## src/rtl/mem_port_arbiter.sv

```systemverilog
// Arbiter for the single-port unified memory of the 8-bit CPU.
// Arbitrates between the debug, data and fetch ports and tags each read response.
module mem_port_arbiter #(
  parameter int unsigned AW           = 8,
  parameter int unsigned DW           = 8,
  parameter int unsigned STARVE_LIMIT = 4
) (
  input  logic          clk,
  input  logic          rstn,
  input  logic          dbg_req,
  input  logic          dbg_we,
  input  logic [AW-1:0] dbg_addr,
  input  logic [DW-1:0] dbg_wdata,
  output logic          dbg_gnt,
  output logic          dbg_rvalid,
  input  logic          d_req,
  input  logic          d_we,
  input  logic [AW-1:0] d_addr,
  input  logic [DW-1:0] d_wdata,
  output logic          d_gnt,
  output logic          d_rvalid,
  input  logic          if_req,
  input  logic [AW-1:0] if_addr,
  output logic          if_gnt,
  output logic          if_rvalid,
  output logic [DW-1:0] rdata,
  output logic          mem_en,
  output logic          mem_we,
  output logic [AW-1:0] mem_addr,
  output logic [DW-1:0] mem_wdata,
  input  logic [DW-1:0] mem_rdata
);

  localparam logic [3:0] Limit = 4'(STARVE_LIMIT);

  typedef enum logic [1:0] {OwnNone, OwnDbg, OwnD, OwnIf} owner_e;

  owner_e     owner_q, owner_d;
  logic [3:0] starve_q, starve_d;
  logic       fetch_pri;

  assign fetch_pri = (starve_q == Limit);

  // Grants are gated by rstn so the memory port stays quiet during reset.
  always_comb begin
    dbg_gnt = 1'b0;
    d_gnt   = 1'b0;
    if_gnt  = 1'b0;
    if (rstn) begin
      if (dbg_req) begin
        dbg_gnt = 1'b1;
      end else if (if_req && (fetch_pri || !d_req)) begin
        if_gnt = 1'b1;
      end else if (d_req) begin
        d_gnt = 1'b1;
      end
    end
  end

  always_comb begin
    mem_en    = 1'b0;
    mem_we    = 1'b0;
    mem_addr  = '0;
    mem_wdata = '0;
    owner_d   = OwnNone;
    if (dbg_gnt) begin
      mem_en    = 1'b1;
      mem_we    = dbg_we;
      mem_addr  = dbg_addr;
      mem_wdata = dbg_wdata;
      if (!dbg_we) owner_d = OwnDbg;
    end else if (d_gnt) begin
      mem_en    = 1'b1;
      mem_we    = d_we;
      mem_addr  = d_addr;
      mem_wdata = d_wdata;
      if (!d_we) owner_d = OwnD;
    end else if (if_gnt) begin
      mem_en   = 1'b1;
      mem_addr = if_addr;
      owner_d  = OwnIf;
    end
  end

  // Debug grants with a waiting fetch fall through and hold the count.
  always_comb begin
    starve_d = starve_q;
    if (!if_req || if_gnt) begin
      starve_d = '0;
    end else if (d_gnt && (starve_q != Limit)) begin
      starve_d = starve_q + 4'd1;
    end
  end

  always_ff @(posedge clk) begin
    if (!rstn) begin
      owner_q  <= OwnNone;
      starve_q <= '0;
    end else begin
      owner_q  <= owner_d;
      starve_q <= starve_d;
    end
  end

  assign dbg_rvalid = (owner_q == OwnDbg);
  assign d_rvalid   = (owner_q == OwnD);
  assign if_rvalid  = (owner_q == OwnIf);
  assign rdata      = mem_rdata;

endmodule

```

## config.mk

```make
export PLATFORM = asap7
export DESIGN_NAME = mem_port_arbiter
export DESIGN_NICKNAME = d
export VERILOG_FILES = /design/src/rtl/mem_port_arbiter.sv
export SDC_FILE = /design/constraint.sdc
export NUM_CORES = 1
export LEC_CHECK = 0
export BUFFER_PORTS_ARGS = -buffer_cell BUFx4_ASAP7_75t_R
export CORE_UTILIZATION = 38
export CORNER = WC
export CTS_BUF_LIST = BUFx4_ASAP7_75t_R
export DETAILED_ROUTE_END_ITERATION = 8
export PLACE_DENSITY = 0.92
export RECOVER_POWER = 100
export SYNTH_ARGS = -nofsm -noshare
export SYNTH_HDL_FRONTEND = slang
export SYNTH_SLANG_ARGS = --single-unit
```

## constraint.sdc

```tcl
# times in ps, capacitances in fF
create_clock -name clk -period 430 [get_ports clk]
set_clock_uncertainty 20 [all_clocks]
set_input_delay 21.5 -clock clk [delete_from_list [all_inputs] [get_ports clk]]
set_output_delay 21.5 -clock clk [all_outputs]
set_load 3 [all_outputs]
```

## asap7_excerpts/config.mk

```make
# From asap7/config.mk (excerpt)
# A value set with ?= is a default, which the design's own settings replace.
export DONT_USE_CELLS          = *x1p*_ASAP7* *xp*_ASAP7*
export DONT_USE_CELLS          += SDF* ICG*
export PLACE_DENSITY ?= 0.60
export MIN_ROUTING_LAYER       ?= M2
export MIN_CLK_ROUTING_LAYER   ?= M4
export MAX_ROUTING_LAYER       ?= M7
```

## asap7_excerpts/tech.lef

```lef
# From asap7/lef/asap7_tech_1x_201209.lef (excerpt)
LAYER M2
  TYPE ROUTING ;
  DIRECTION HORIZONTAL ;
  WIDTH 0.018 ;
  PITCH 0.045 0.036 ;
END M2
LAYER M3
  TYPE ROUTING ;
  DIRECTION VERTICAL ;
  PITCH 0.036 ;
  WIDTH 0.018 ;
END M3
LAYER M4
  TYPE ROUTING ;
  DIRECTION HORIZONTAL ;
  PITCH 0.048 ;
  WIDTH 0.024 ;
END M4
LAYER M5
  TYPE ROUTING ;
  DIRECTION VERTICAL ;
  PITCH 0.048 ;
  WIDTH 0.024 ;
END M5
LAYER M6
  TYPE ROUTING ;
  DIRECTION HORIZONTAL ;
  PITCH 0.064 ;
  WIDTH 0.032 ;
END M6
LAYER M7
  TYPE ROUTING ;
  DIRECTION VERTICAL ;
  PITCH 0.064 ;
  WIDTH 0.032 ;
  TYPE ROUTING ;
  DIRECTION VERTICAL ;
END M7
# From asap7/lef/asap7sc7p5t_28_R_1x_220121a.lef (excerpt)
SITE asap7sc7p5t
  CLASS CORE ;
  SIZE 0.054 BY 0.270 ;
END asap7sc7p5t
```

## asap7_excerpts/setRC.tcl

```tcl
# From asap7/setRC.tcl (excerpt)
# Resistance in kohm and capacitance in fF, per um of wire. Final timing uses extracted values instead.
set_layer_rc -layer M2 -resistance 4.62311E-02 -capacitance 1.84542E-01
set_layer_rc -layer M3 -resistance 3.63251E-02 -capacitance 1.53955E-01
set_layer_rc -layer M4 -resistance 2.03083E-02 -capacitance 1.89434E-01
set_layer_rc -layer M5 -resistance 1.93005E-02 -capacitance 1.71593E-01
set_layer_rc -layer M6 -resistance 1.18619E-02 -capacitance 1.76146E-01
set_layer_rc -layer M7 -resistance 1.25311E-02 -capacitance 1.47030E-01
set_wire_rc -signal -resistance 3.23151E-02 -capacitance 1.73323E-01
set_wire_rc -clock -resistance 5.13971E-02 -capacitance 1.44549E-01
```

## asap7_excerpts/cells.lib

```liberty
/* An excerpt, not the whole library; the values are those that the flow read. Cells: for some kinds
   of gate, the type with the most total area after synthesis. It also covers part of the worst
   setup path after layout. Delay tables are given for some arcs of that path, cut to the rows and
   columns near its slews and loads. Further tables are examples, with their first few index points
   only. Units and nominal conditions, the same in each file, are given once. Other cells,
   attributes and tables are omitted. */
/* asap7/lib/NLDM/asap7sc7p5t_AO_RVT_SS_nldm_211120.lib.gz */
library (asap7sc7p5t_AO_RVT_SS_nldm_211120) {
  delay_model : table_lookup;
  capacitive_load_unit (1,ff);
  leakage_power_unit : "1pW";
  time_unit : "1ps";
  voltage_unit : "1V";
  nom_temperature : 100;
  nom_voltage : 0.63;
  operating_conditions (PVT_0P63V_100C) {
    process : 1;
    temperature : 100;
    voltage : 0.63;
  }
  cell (AO221x1_ASAP7_75t_R) {
    area : 0.1458;
    leakage_power () {
      value : 1552.65;
    }
    pin (Y) {
      direction : output;
      function : "(A1 * A2) + (B1 * B2) + (C)";
    }
    pin (A1) {
      direction : input;
      capacitance : 0.437155;
    }
    pin (A2) {
      direction : input;
      capacitance : 0.404668;
    }
    pin (B1) {
      direction : input;
      capacitance : 0.483656;
    }
    pin (B2) {
      direction : input;
      capacitance : 0.451061;
    }
    pin (C) {
      direction : input;
      capacitance : 0.447895;
    }
  }
}
/* asap7/lib/NLDM/asap7sc7p5t_INVBUF_RVT_SS_nldm_220122.lib.gz */
library (asap7sc7p5t_INVBUF_RVT_SS_nldm_211120) {
  lu_table_template (delay_template_7x7_x1) {
    variable_1 : input_net_transition;
    variable_2 : total_output_net_capacitance;
  }
  cell (BUFx2_ASAP7_75t_R) {
    area : 0.0729;
    leakage_power () {
      value : 1885.9;
    }
    pin (Y) {
      direction : output;
      function : "A";
    }
    pin (A) {
      direction : input;
      capacitance : 0.5065;
    }
  }
  cell (BUFx4f_ASAP7_75t_R) {
    area : 0.11664;
    pin (Y) {
      direction : output;
      function : "A";
      timing () {
        related_pin : "A";
        timing_sense : positive_unate;
        timing_type : combinational;
        cell_fall (delay_template_7x7_x1) {
          index_1 ("20, 40");
          index_2 ("2.88, 5.76, 11.52");
          values ( \
            "31.4615, 36.0107, 43.8242", \
            "38.3985, 42.9951, 50.8029" \
          );
        }
      }
    }
    pin (A) {
      direction : input;
      capacitance : 0.948612;
    }
  }
  cell (INVx1_ASAP7_75t_R) {
    area : 0.04374;
    leakage_power () {
      value : 707.158;
    }
    pin (Y) {
      direction : output;
      function : "!A";
    }
    pin (A) {
      direction : input;
      capacitance : 0.578766;
    }
  }
}
/* asap7/lib/NLDM/asap7sc7p5t_SEQ_RVT_SS_nldm_220123.lib */
library (asap7sc7p5t_SEQ_RVT_SS_nldm_220123) {
  lu_table_template (delay_template_7x7) {
    variable_1 : input_net_transition;
    variable_2 : total_output_net_capacitance;
  }
  power_lut_template (passive_power_template_7x1) {
    variable_1 : input_transition_time;
  }
  cell (DFFHQNx1_ASAP7_75t_R) {
    area : 0.2916;
    leakage_power () {
      value : 3148.24;
    }
    pin (QN) {
      direction : output;
      function : "IQN";
      timing () {
        related_pin : "CLK";
        timing_sense : non_unate;
        timing_type : rising_edge;
        cell_rise (delay_template_7x7) {
          index_1 ("10, 20");
          index_2 ("1.44, 2.88");
          values ( \
            "78.3365, 90.8545", \
            "82.0118, 94.5251" \
          );
        }
      }
    }
    pin (CLK) {
      direction : input;
      capacitance : 0.446638;
      internal_power () {
        when : "(!D * !QN)";
        fall_power (passive_power_template_7x1) {
          index_1 ("5, 10");
          values ( \
            "0.451302, 0.449199" \
          );
        }
      }
    }
    pin (D) {
      direction : input;
      capacitance : 0.524726;
    }
    ff (IQN,IQNN) {
      clocked_on : "CLK";
      next_state : "!D";
    }
  }
}
/* asap7/lib/NLDM/asap7sc7p5t_SIMPLE_RVT_SS_nldm_211120.lib.gz */
library (asap7sc7p5t_SIMPLE_RVT_SS_nldm_211120) {
  lu_table_template (delay_template_7x7_x1) {
    variable_1 : input_net_transition;
    variable_2 : total_output_net_capacitance;
  }
  cell (AND3x1_ASAP7_75t_R) {
    area : 0.08748;
    leakage_power () {
      value : 1507.8;
    }
    pin (Y) {
      direction : output;
      function : "(A * B * C)";
    }
    pin (A) {
      direction : input;
      capacitance : 0.548668;
    }
    pin (B) {
      direction : input;
      capacitance : 0.511133;
    }
    pin (C) {
      direction : input;
      capacitance : 0.510343;
    }
  }
  cell (AND4x2_ASAP7_75t_R) {
    area : 0.11664;
    pin (Y) {
      direction : output;
      function : "(A * B * C * D)";
      timing () {
        related_pin : "C";
        timing_sense : positive_unate;
        timing_type : combinational;
        cell_rise (delay_template_7x7_x1) {
          index_1 ("10, 20");
          index_2 ("5.76, 11.52");
          values ( \
            "72.2193, 92.842", \
            "74.3308, 94.9729" \
          );
        }
      }
    }
    pin (A) {
      direction : input;
      capacitance : 0.551918;
    }
    pin (B) {
      direction : input;
      capacitance : 0.510145;
    }
    pin (C) {
      direction : input;
      capacitance : 0.506516;
    }
    pin (D) {
      direction : input;
      capacitance : 0.524189;
    }
  }
  cell (NOR2x1_ASAP7_75t_R) {
    area : 0.08748;
    pin (Y) {
      direction : output;
      function : "(!A * !B)";
      timing () {
        related_pin : "B";
        timing_sense : negative_unate;
        timing_type : combinational;
        cell_fall (delay_template_7x7_x1) {
          index_1 ("40, 80");
          index_2 ("0.72, 1.44, 2.88");
          values ( \
            "20.5977, 25.8017, 33.9297", \
            "27.8939, 35.2207, 46.3748" \
          );
        }
      }
    }
    pin (A) {
      direction : input;
      capacitance : 0.940205;
    }
    pin (B) {
      direction : input;
      capacitance : 0.955654;
    }
  }
}
```

=== Yosys cells after proc, flatten, opt, wreduce, memory -nomap -nowiden ===
Cells that the tools add are included.

* Memory bits (read-only): 0
* Memories kept: 0
* Bits in latches: 0
* Bits in writable memories: 0
* Input bits: 55
* Flip-flop bits (word level): 6
* Word-level logic and storage cells: 40

* Add/subtract/negate cells: 1
* $mul: 0
* Magnitude comparators: 0
* Div/mod/pow operators: 0
* Equality and inequality tests: 5
* Bitwise gates (word level): 1
* Reductions and logical operators: 7
* Multiplexer cells: 24
* Shifts and indexed selects: 0

{| class="wikitable"
|+ Operators by type and width
! cell !! number
|-
| $mux 8 || 5
|-
| $mux 1 || 15
|-
| $mux 2 || 4
|-
| $add 4x1->4 const B || 1
|-
| $eq 2x2->1 const B || 2
|-
| $eq 4x3->1 const B || 1
|-
| $ne 4x3->1 const B || 1
|-
| $eq 2x1->1 const B || 1
|-
| $logic_and 1x1->1 || 2
|-
| $logic_not 1->1 || 2
|-
| $logic_or 1x1->1 || 2
|-
| $reduce_or 2->1 || 1
|-
| $not 1->1 || 1
|}

=== Depth between registers and ports, before layout ===
* Depth after elaboration: 9
* Gate-level depth with buffers: 6

=== Worst setup path before layout ===
Ideal clock, no wire load.

* Path type: register -> output
* Start point: reg starve_q[1]
* End point: out mem_en
* Arrival time: 315.5 ps
* Cell stages (with the launch flop): 7
* Path buffers: 1
* Path slack: 73.0 ps
* Cells stage by stage: DFFHQNx1 > AND2x4 > AO31x2 > NAND2x2 > INVx1 > BUFx3 > OR3x1

* Longest elaborated chain between the ends: 9
* Elaborated cells on any way between the ends: 12

{| class="wikitable"
|+ RTL lines
! item !! RTL line !! source
|-
| start, declared || 39 || <nowiki>logic [3:0] starve_q, starve_d;</nowiki>
|-
| start signal, assigned || 101 || <nowiki>starve_q <= starve_d;</nowiki>
|-
| $eq 4x3->1 || 42 || <nowiki>assign fetch_pri = (starve_q == Limit);</nowiki>
|-
| $logic_or 1x1->1 || 52 || <nowiki>end else if (if_req && (fetch_pri || !d_req)) begin</nowiki>
|-
| $logic_and 1x1->1 || 52 ||
|-
| $mux 1 || 52 ||
|-
| $mux 1 || 50 || <nowiki>if (dbg_req) begin</nowiki>
|-
| $mux 1 || 49 || <nowiki>if (rstn) begin</nowiki>
|-
| via if_gnt || 24 || <nowiki>output logic if_gnt,</nowiki>
|-
| $mux 1 || 78 || <nowiki>end else if (if_gnt) begin</nowiki>
|-
| $mux 1 || 72 || <nowiki>end else if (d_gnt) begin</nowiki>
|-
| $mux 1 || 66 || <nowiki>if (dbg_gnt) begin</nowiki>
|-
| end, declared || 27 || <nowiki>output logic mem_en,</nowiki>
|}

The timed path passes the listed nets, and every way through them passes these cells.

=== Worst setup path in the final report ===
* Start point: reg starve_q[1]
* End point: out mem_addr[5]

* Longest elaborated chain between the ends: 9
* Elaborated cells on any way between the ends: 12

{| class="wikitable"
|+ RTL lines
! item !! RTL line !! source
|-
| $eq 4x3->1 (*) || 42 ||
|-
| $logic_or 1x1->1 (*) || 52 ||
|-
| $logic_and 1x1->1 (*) || 52 ||
|-
| $mux 1 || 52 ||
|-
| $mux 1 || 50 ||
|-
| $mux 1 || 49 ||
|-
| $mux 8 || 78 ||
|-
| $mux 8 (*) || 72 ||
|-
| $mux 8 (*) || 66 ||
|-
| end, declared || 29 || <nowiki>output logic [AW-1:0] mem_addr,</nowiki>
|}

Every way passes the cells marked *; elsewhere a longest branch is shown, timed or not.

=== Cells and area after synthesis, for the excerpt's cell types ===
{| class="wikitable"
|+ Cells by type
! cell type !! number !! area of all instances (sq um)
|-
| DFFHQNx1 || 6 || 1.750
|-
| BUFx2 || 22 || 1.604
|-
| AO221x1 || 8 || 1.166
|-
| AND3x1 || 13 || 1.137
|-
| INVx1 || 8 || 0.350
|-
| NOR2x1 || 3 || 0.262
|-
| AND4x2 || 1 || 0.117
|-
| types not in the excerpt (19) || 33 || 3.907
|-
| all cells || 94 || 10.293
|}

=== Slew, load and delay along the final worst setup path ===
With extracted wires. A load is pins plus wire; the timer also models wire resistance, so a delay can differ from the table's value at that load.

* Path type: register -> output
* Launch clock arrival: 63.9 ps

{| class="wikitable"
|+ Arcs
! cell type !! pins !! edges !! wire delay to the input (ps) !! slew at the input (ps) !! fanout !! load capacitance (fF) !! cell delay (ps)
|-
| DFFHQNx1 || CLK -> QN || rise -> rise || 0.0 || 17.3 || 2 || 1.78 || 83.9
|-
| AND2x4 || B -> Y || rise -> rise || 0.1 || 43.8 || 3 || 2.82 || 38.5
|-
| AND4x2 || C -> Y || rise -> rise || 0.2 || 18.4 || 4 || 7.37 || 79.3
|-
| NOR2x1 || B -> Y || rise -> fall || 1.2 || 69.8 || 4 || 2.37 || 39.4
|-
| AO221x1 || A2 -> Y || fall -> fall || 0.2 || 43.0 || 1 || 1.16 || 55.8
|-
| BUFx4f || A -> Y || fall -> fall || 0.1 || 23.6 || 1 || 3.20 || 33.1
|}

* Arrival time: 396.1 ps
* Data required time: 388.5 ps
* Path slack: -7.6 ps

==> impl_metrics.tcl <==
set metrics [dict create \
    row_count 18 \
    setup_viol 13 \
    dieWidth_um 7.204 \
    ys_ff_latch 6 \
    wl_m2_um 126 \
    crit_slowest_cell "DFFHQNx1" \
    hold_class "primary input to register" \
    post_synth_instance_area_um2 10.29 \
    cts_buffer_depth 2 \
    grt_pass1_wl_um 543 \
    cpLargestDelayFamily "simple AND/OR/NAND/NOR gates" \
    viasPerCell 6.229 \
    drive_above_1_share_pct 62.50 \
    path_buf_inv 1 \
    nNetsFinal 209 \
    hold_viol 0 \
    cp.arrival_ps 396 \
    diodes 0 \
    cts_sinks 6 \
    report.final.slew_viol_count 0 \
    synth-seq-area-share_pct 17.00 \
    hpwl_um 273.7 \
    critPathLaunchType "register" \
    power_density_nw_per_um2 3051 \
    ios 87 \
    dieArea_um2 51.90 \
    final_common_cell "BUFx4" \
    p_leak_nw 287.7 \
    core-area_um2 24.93 \
    reg2reg_slack_ps 39 \
    pre_cts_ws_ps 31.33 \
    die_y_um 7.204 \
    utilization_pct 73.57 \
    drt-total-wl_um 360 \
    cts-buffers-inserted 3 \
    placed_cells 175 \
    dr.pass1.iters 4 \
    critPathMaxFanout 4 \
    rsz0062_at_grt "true" \
    path_cells "AND2x4, AND4x2, NOR2x1, AO221x1, BUFx4f" \
    initial_core_util_pct 41.28 \
    setup_ws_ps -7.606 \
    layout_common_cells "BUFx4 (54), BUFx6f (15), AND3x1 (13)" \
    synth.avg_cell_area_um2 0.1095 \
    cp.required_ps 389 \
    layout.cells.non_filler 188 \
    tightest_slew_ps 113.6 \
    port_buffers 70 \
    grt_use_total_pct 8.358 \
    drtIter0Drc 52 \
    drv_cap 0 \
    wl_m4_um 68 \
    clkSlewWorstSetupHoldPaths_ps 18 \
    slew_headroom_pct 64.50 \
    criticalPathCategory "register to output pin" \
    globalplace.congestion 0.5278 \
    root_buffer "BUFx4" \
    grt_pass1_vias 1195 \
    final_area_um2 18.34 \
    post-route-period-util_pct 101.8 \
    gr-total-overflow 0 \
    cts_tree "built" \
    drc_errors 0 \
    slowest_delay_ps 84 \
    status "finished, violations left" \
    vdd.ir_drop.worst_v 0.001595 \
    synth_cell_type_count 26 \
    wl_m3_um 146 \
    area_delta_synth_final_pct 78.19 \
    crit_path_end_kind "output pin" \
    postPlaceCellArea_um2 16.45 \
    synth_nets 149 \
    power_mw 0.05596 \
    max_freq_ghz 2.285 \
    min_period_ps 437.6 \
    yosysWarnings 1 \
    synthCells 94 \
    wl_per_cell_um 1.915 \
    fillers 128 \
    clock_latency_ps 64 \
    violations "negative setup slack" \
    vias 1171 \
    cts.htree.levels 1 \
    postRouteAntennaNets 0 \
    grt_max_degree 24 \
]
-- cell families after synthesis --
logic type	share of synthesized area, %
flip-flops	17.00
buffers and inverters	23.23
AND/OR/NAND/NOR	30.03
AO/OA/AOI/OAI	28.19
XOR/XNOR	1.558
-- cell usage after synthesis --
cell | count | share of area (%)
OR3x1 | 2 | 1.7
AND2x2 | 3 | 2.5
NAND2x1 | 2 | 1.7
AND4x1 | 2 | 2.0
NAND2x2 | 1 | 1.4
AND3x1 | 13 | 11
AO21x1 | 1 | 0.85
AO31x2 | 1 | 2.3
BUFx2 | 22 | 16
NOR2x2 | 1 | 1.4
NOR2x1 | 3 | 2.5
INVx1 | 8 | 3.4
OR5x1 | 1 | 1.1
BUFx12f | 1 | 2.5
AO221x1 | 8 | 11
OR3x2 | 1 | 0.99
AO22x1 | 1 | 1.3
OAI21x1 | 1 | 1.1
AND2x4 | 1 | 1.4
OR4x1 | 1 | 0.99
AND4x2 | 1 | 1.1
BUFx3 | 2 | 1.7
DFFHQNx1 | 6 | 17
XOR2x2 | 1 | 1.6
AO32x1 | 9 | 10
OA211x2 | 1 | 1.1
-- flip-flops by register name, indices dropped and copies added (netlist names) --
| signal | cells |
|---|---|
| owner_q | 2 |
| starve_q | 4 |
-- power by group --
group | switching, mW | total, mW | internal (mW)
Sequential | 0.000243 | 0.0137 | 0.0134
Combinational | 0.0103 | 0.0278 | 0.0172
Clock | 0.00477 | 0.0145 | 0.00973
Total | 0.0154 | 0.0560 | 0.0403
-- per-stage QoR --
stage | setup TNS [ps] | hold WS, ps
3_5_place_dp | 0 | 23.06
6_report | -43.04 | 7.695
5_1_grt | -195.7 | 7.672
2_1_floorplan | 0 | 18.34
3_3_place_gp | 0 | 23.06
4_1_cts | -18.47 | 7.295
-- layout make-up --
cell class	instances	area [µm²]	area share, %
flip-flops and latches	6	1.750	9.539
clock buffers	3	0.3062	1.669
well taps	36	1.050	5.723
inverters	8	0.3791	2.067
repair buffers	77	8.325	45.39
multi-input cells	58	6.532	35.61
-- what timing repair did --
action,in CTS,in global routing
hold buffers,2,0
setup endpoints to repair,18,18
pin swaps,5,7
resized for setup,19,18
gates cloned,2,1
setup buffers,5,0
endpoints found under the hold margin,2,0
-- tightest hold or removal path: cells and delay by family --
family          cells  cell delay, ps
compound gates      1              30
buf+inv             1              36
simple gates        1              24
-- path summary, 6_finish.rpt --
path | from | endpoint | cells after the start
setup / recovery | starve_q[1] | mem_addr[5] | 5
hold / removal | if_req | owner_q[1] | 3
setup reg to reg | starve_q[0] | starve_q[3] | 5
hold reg to reg | starve_q[1] | starve_q[1] | 3
-- routing by layer --
layer,share of wire (%),GRT usage [%],up-vias
M1,-,-,454
M2,35,17.54,572
M3,41,14.37,112
M4,19,5.820,31
M5,4.7,3.769,2
M6,0,0.1261,0
M7,0,0,-
(Power assumes the default switching activity.)
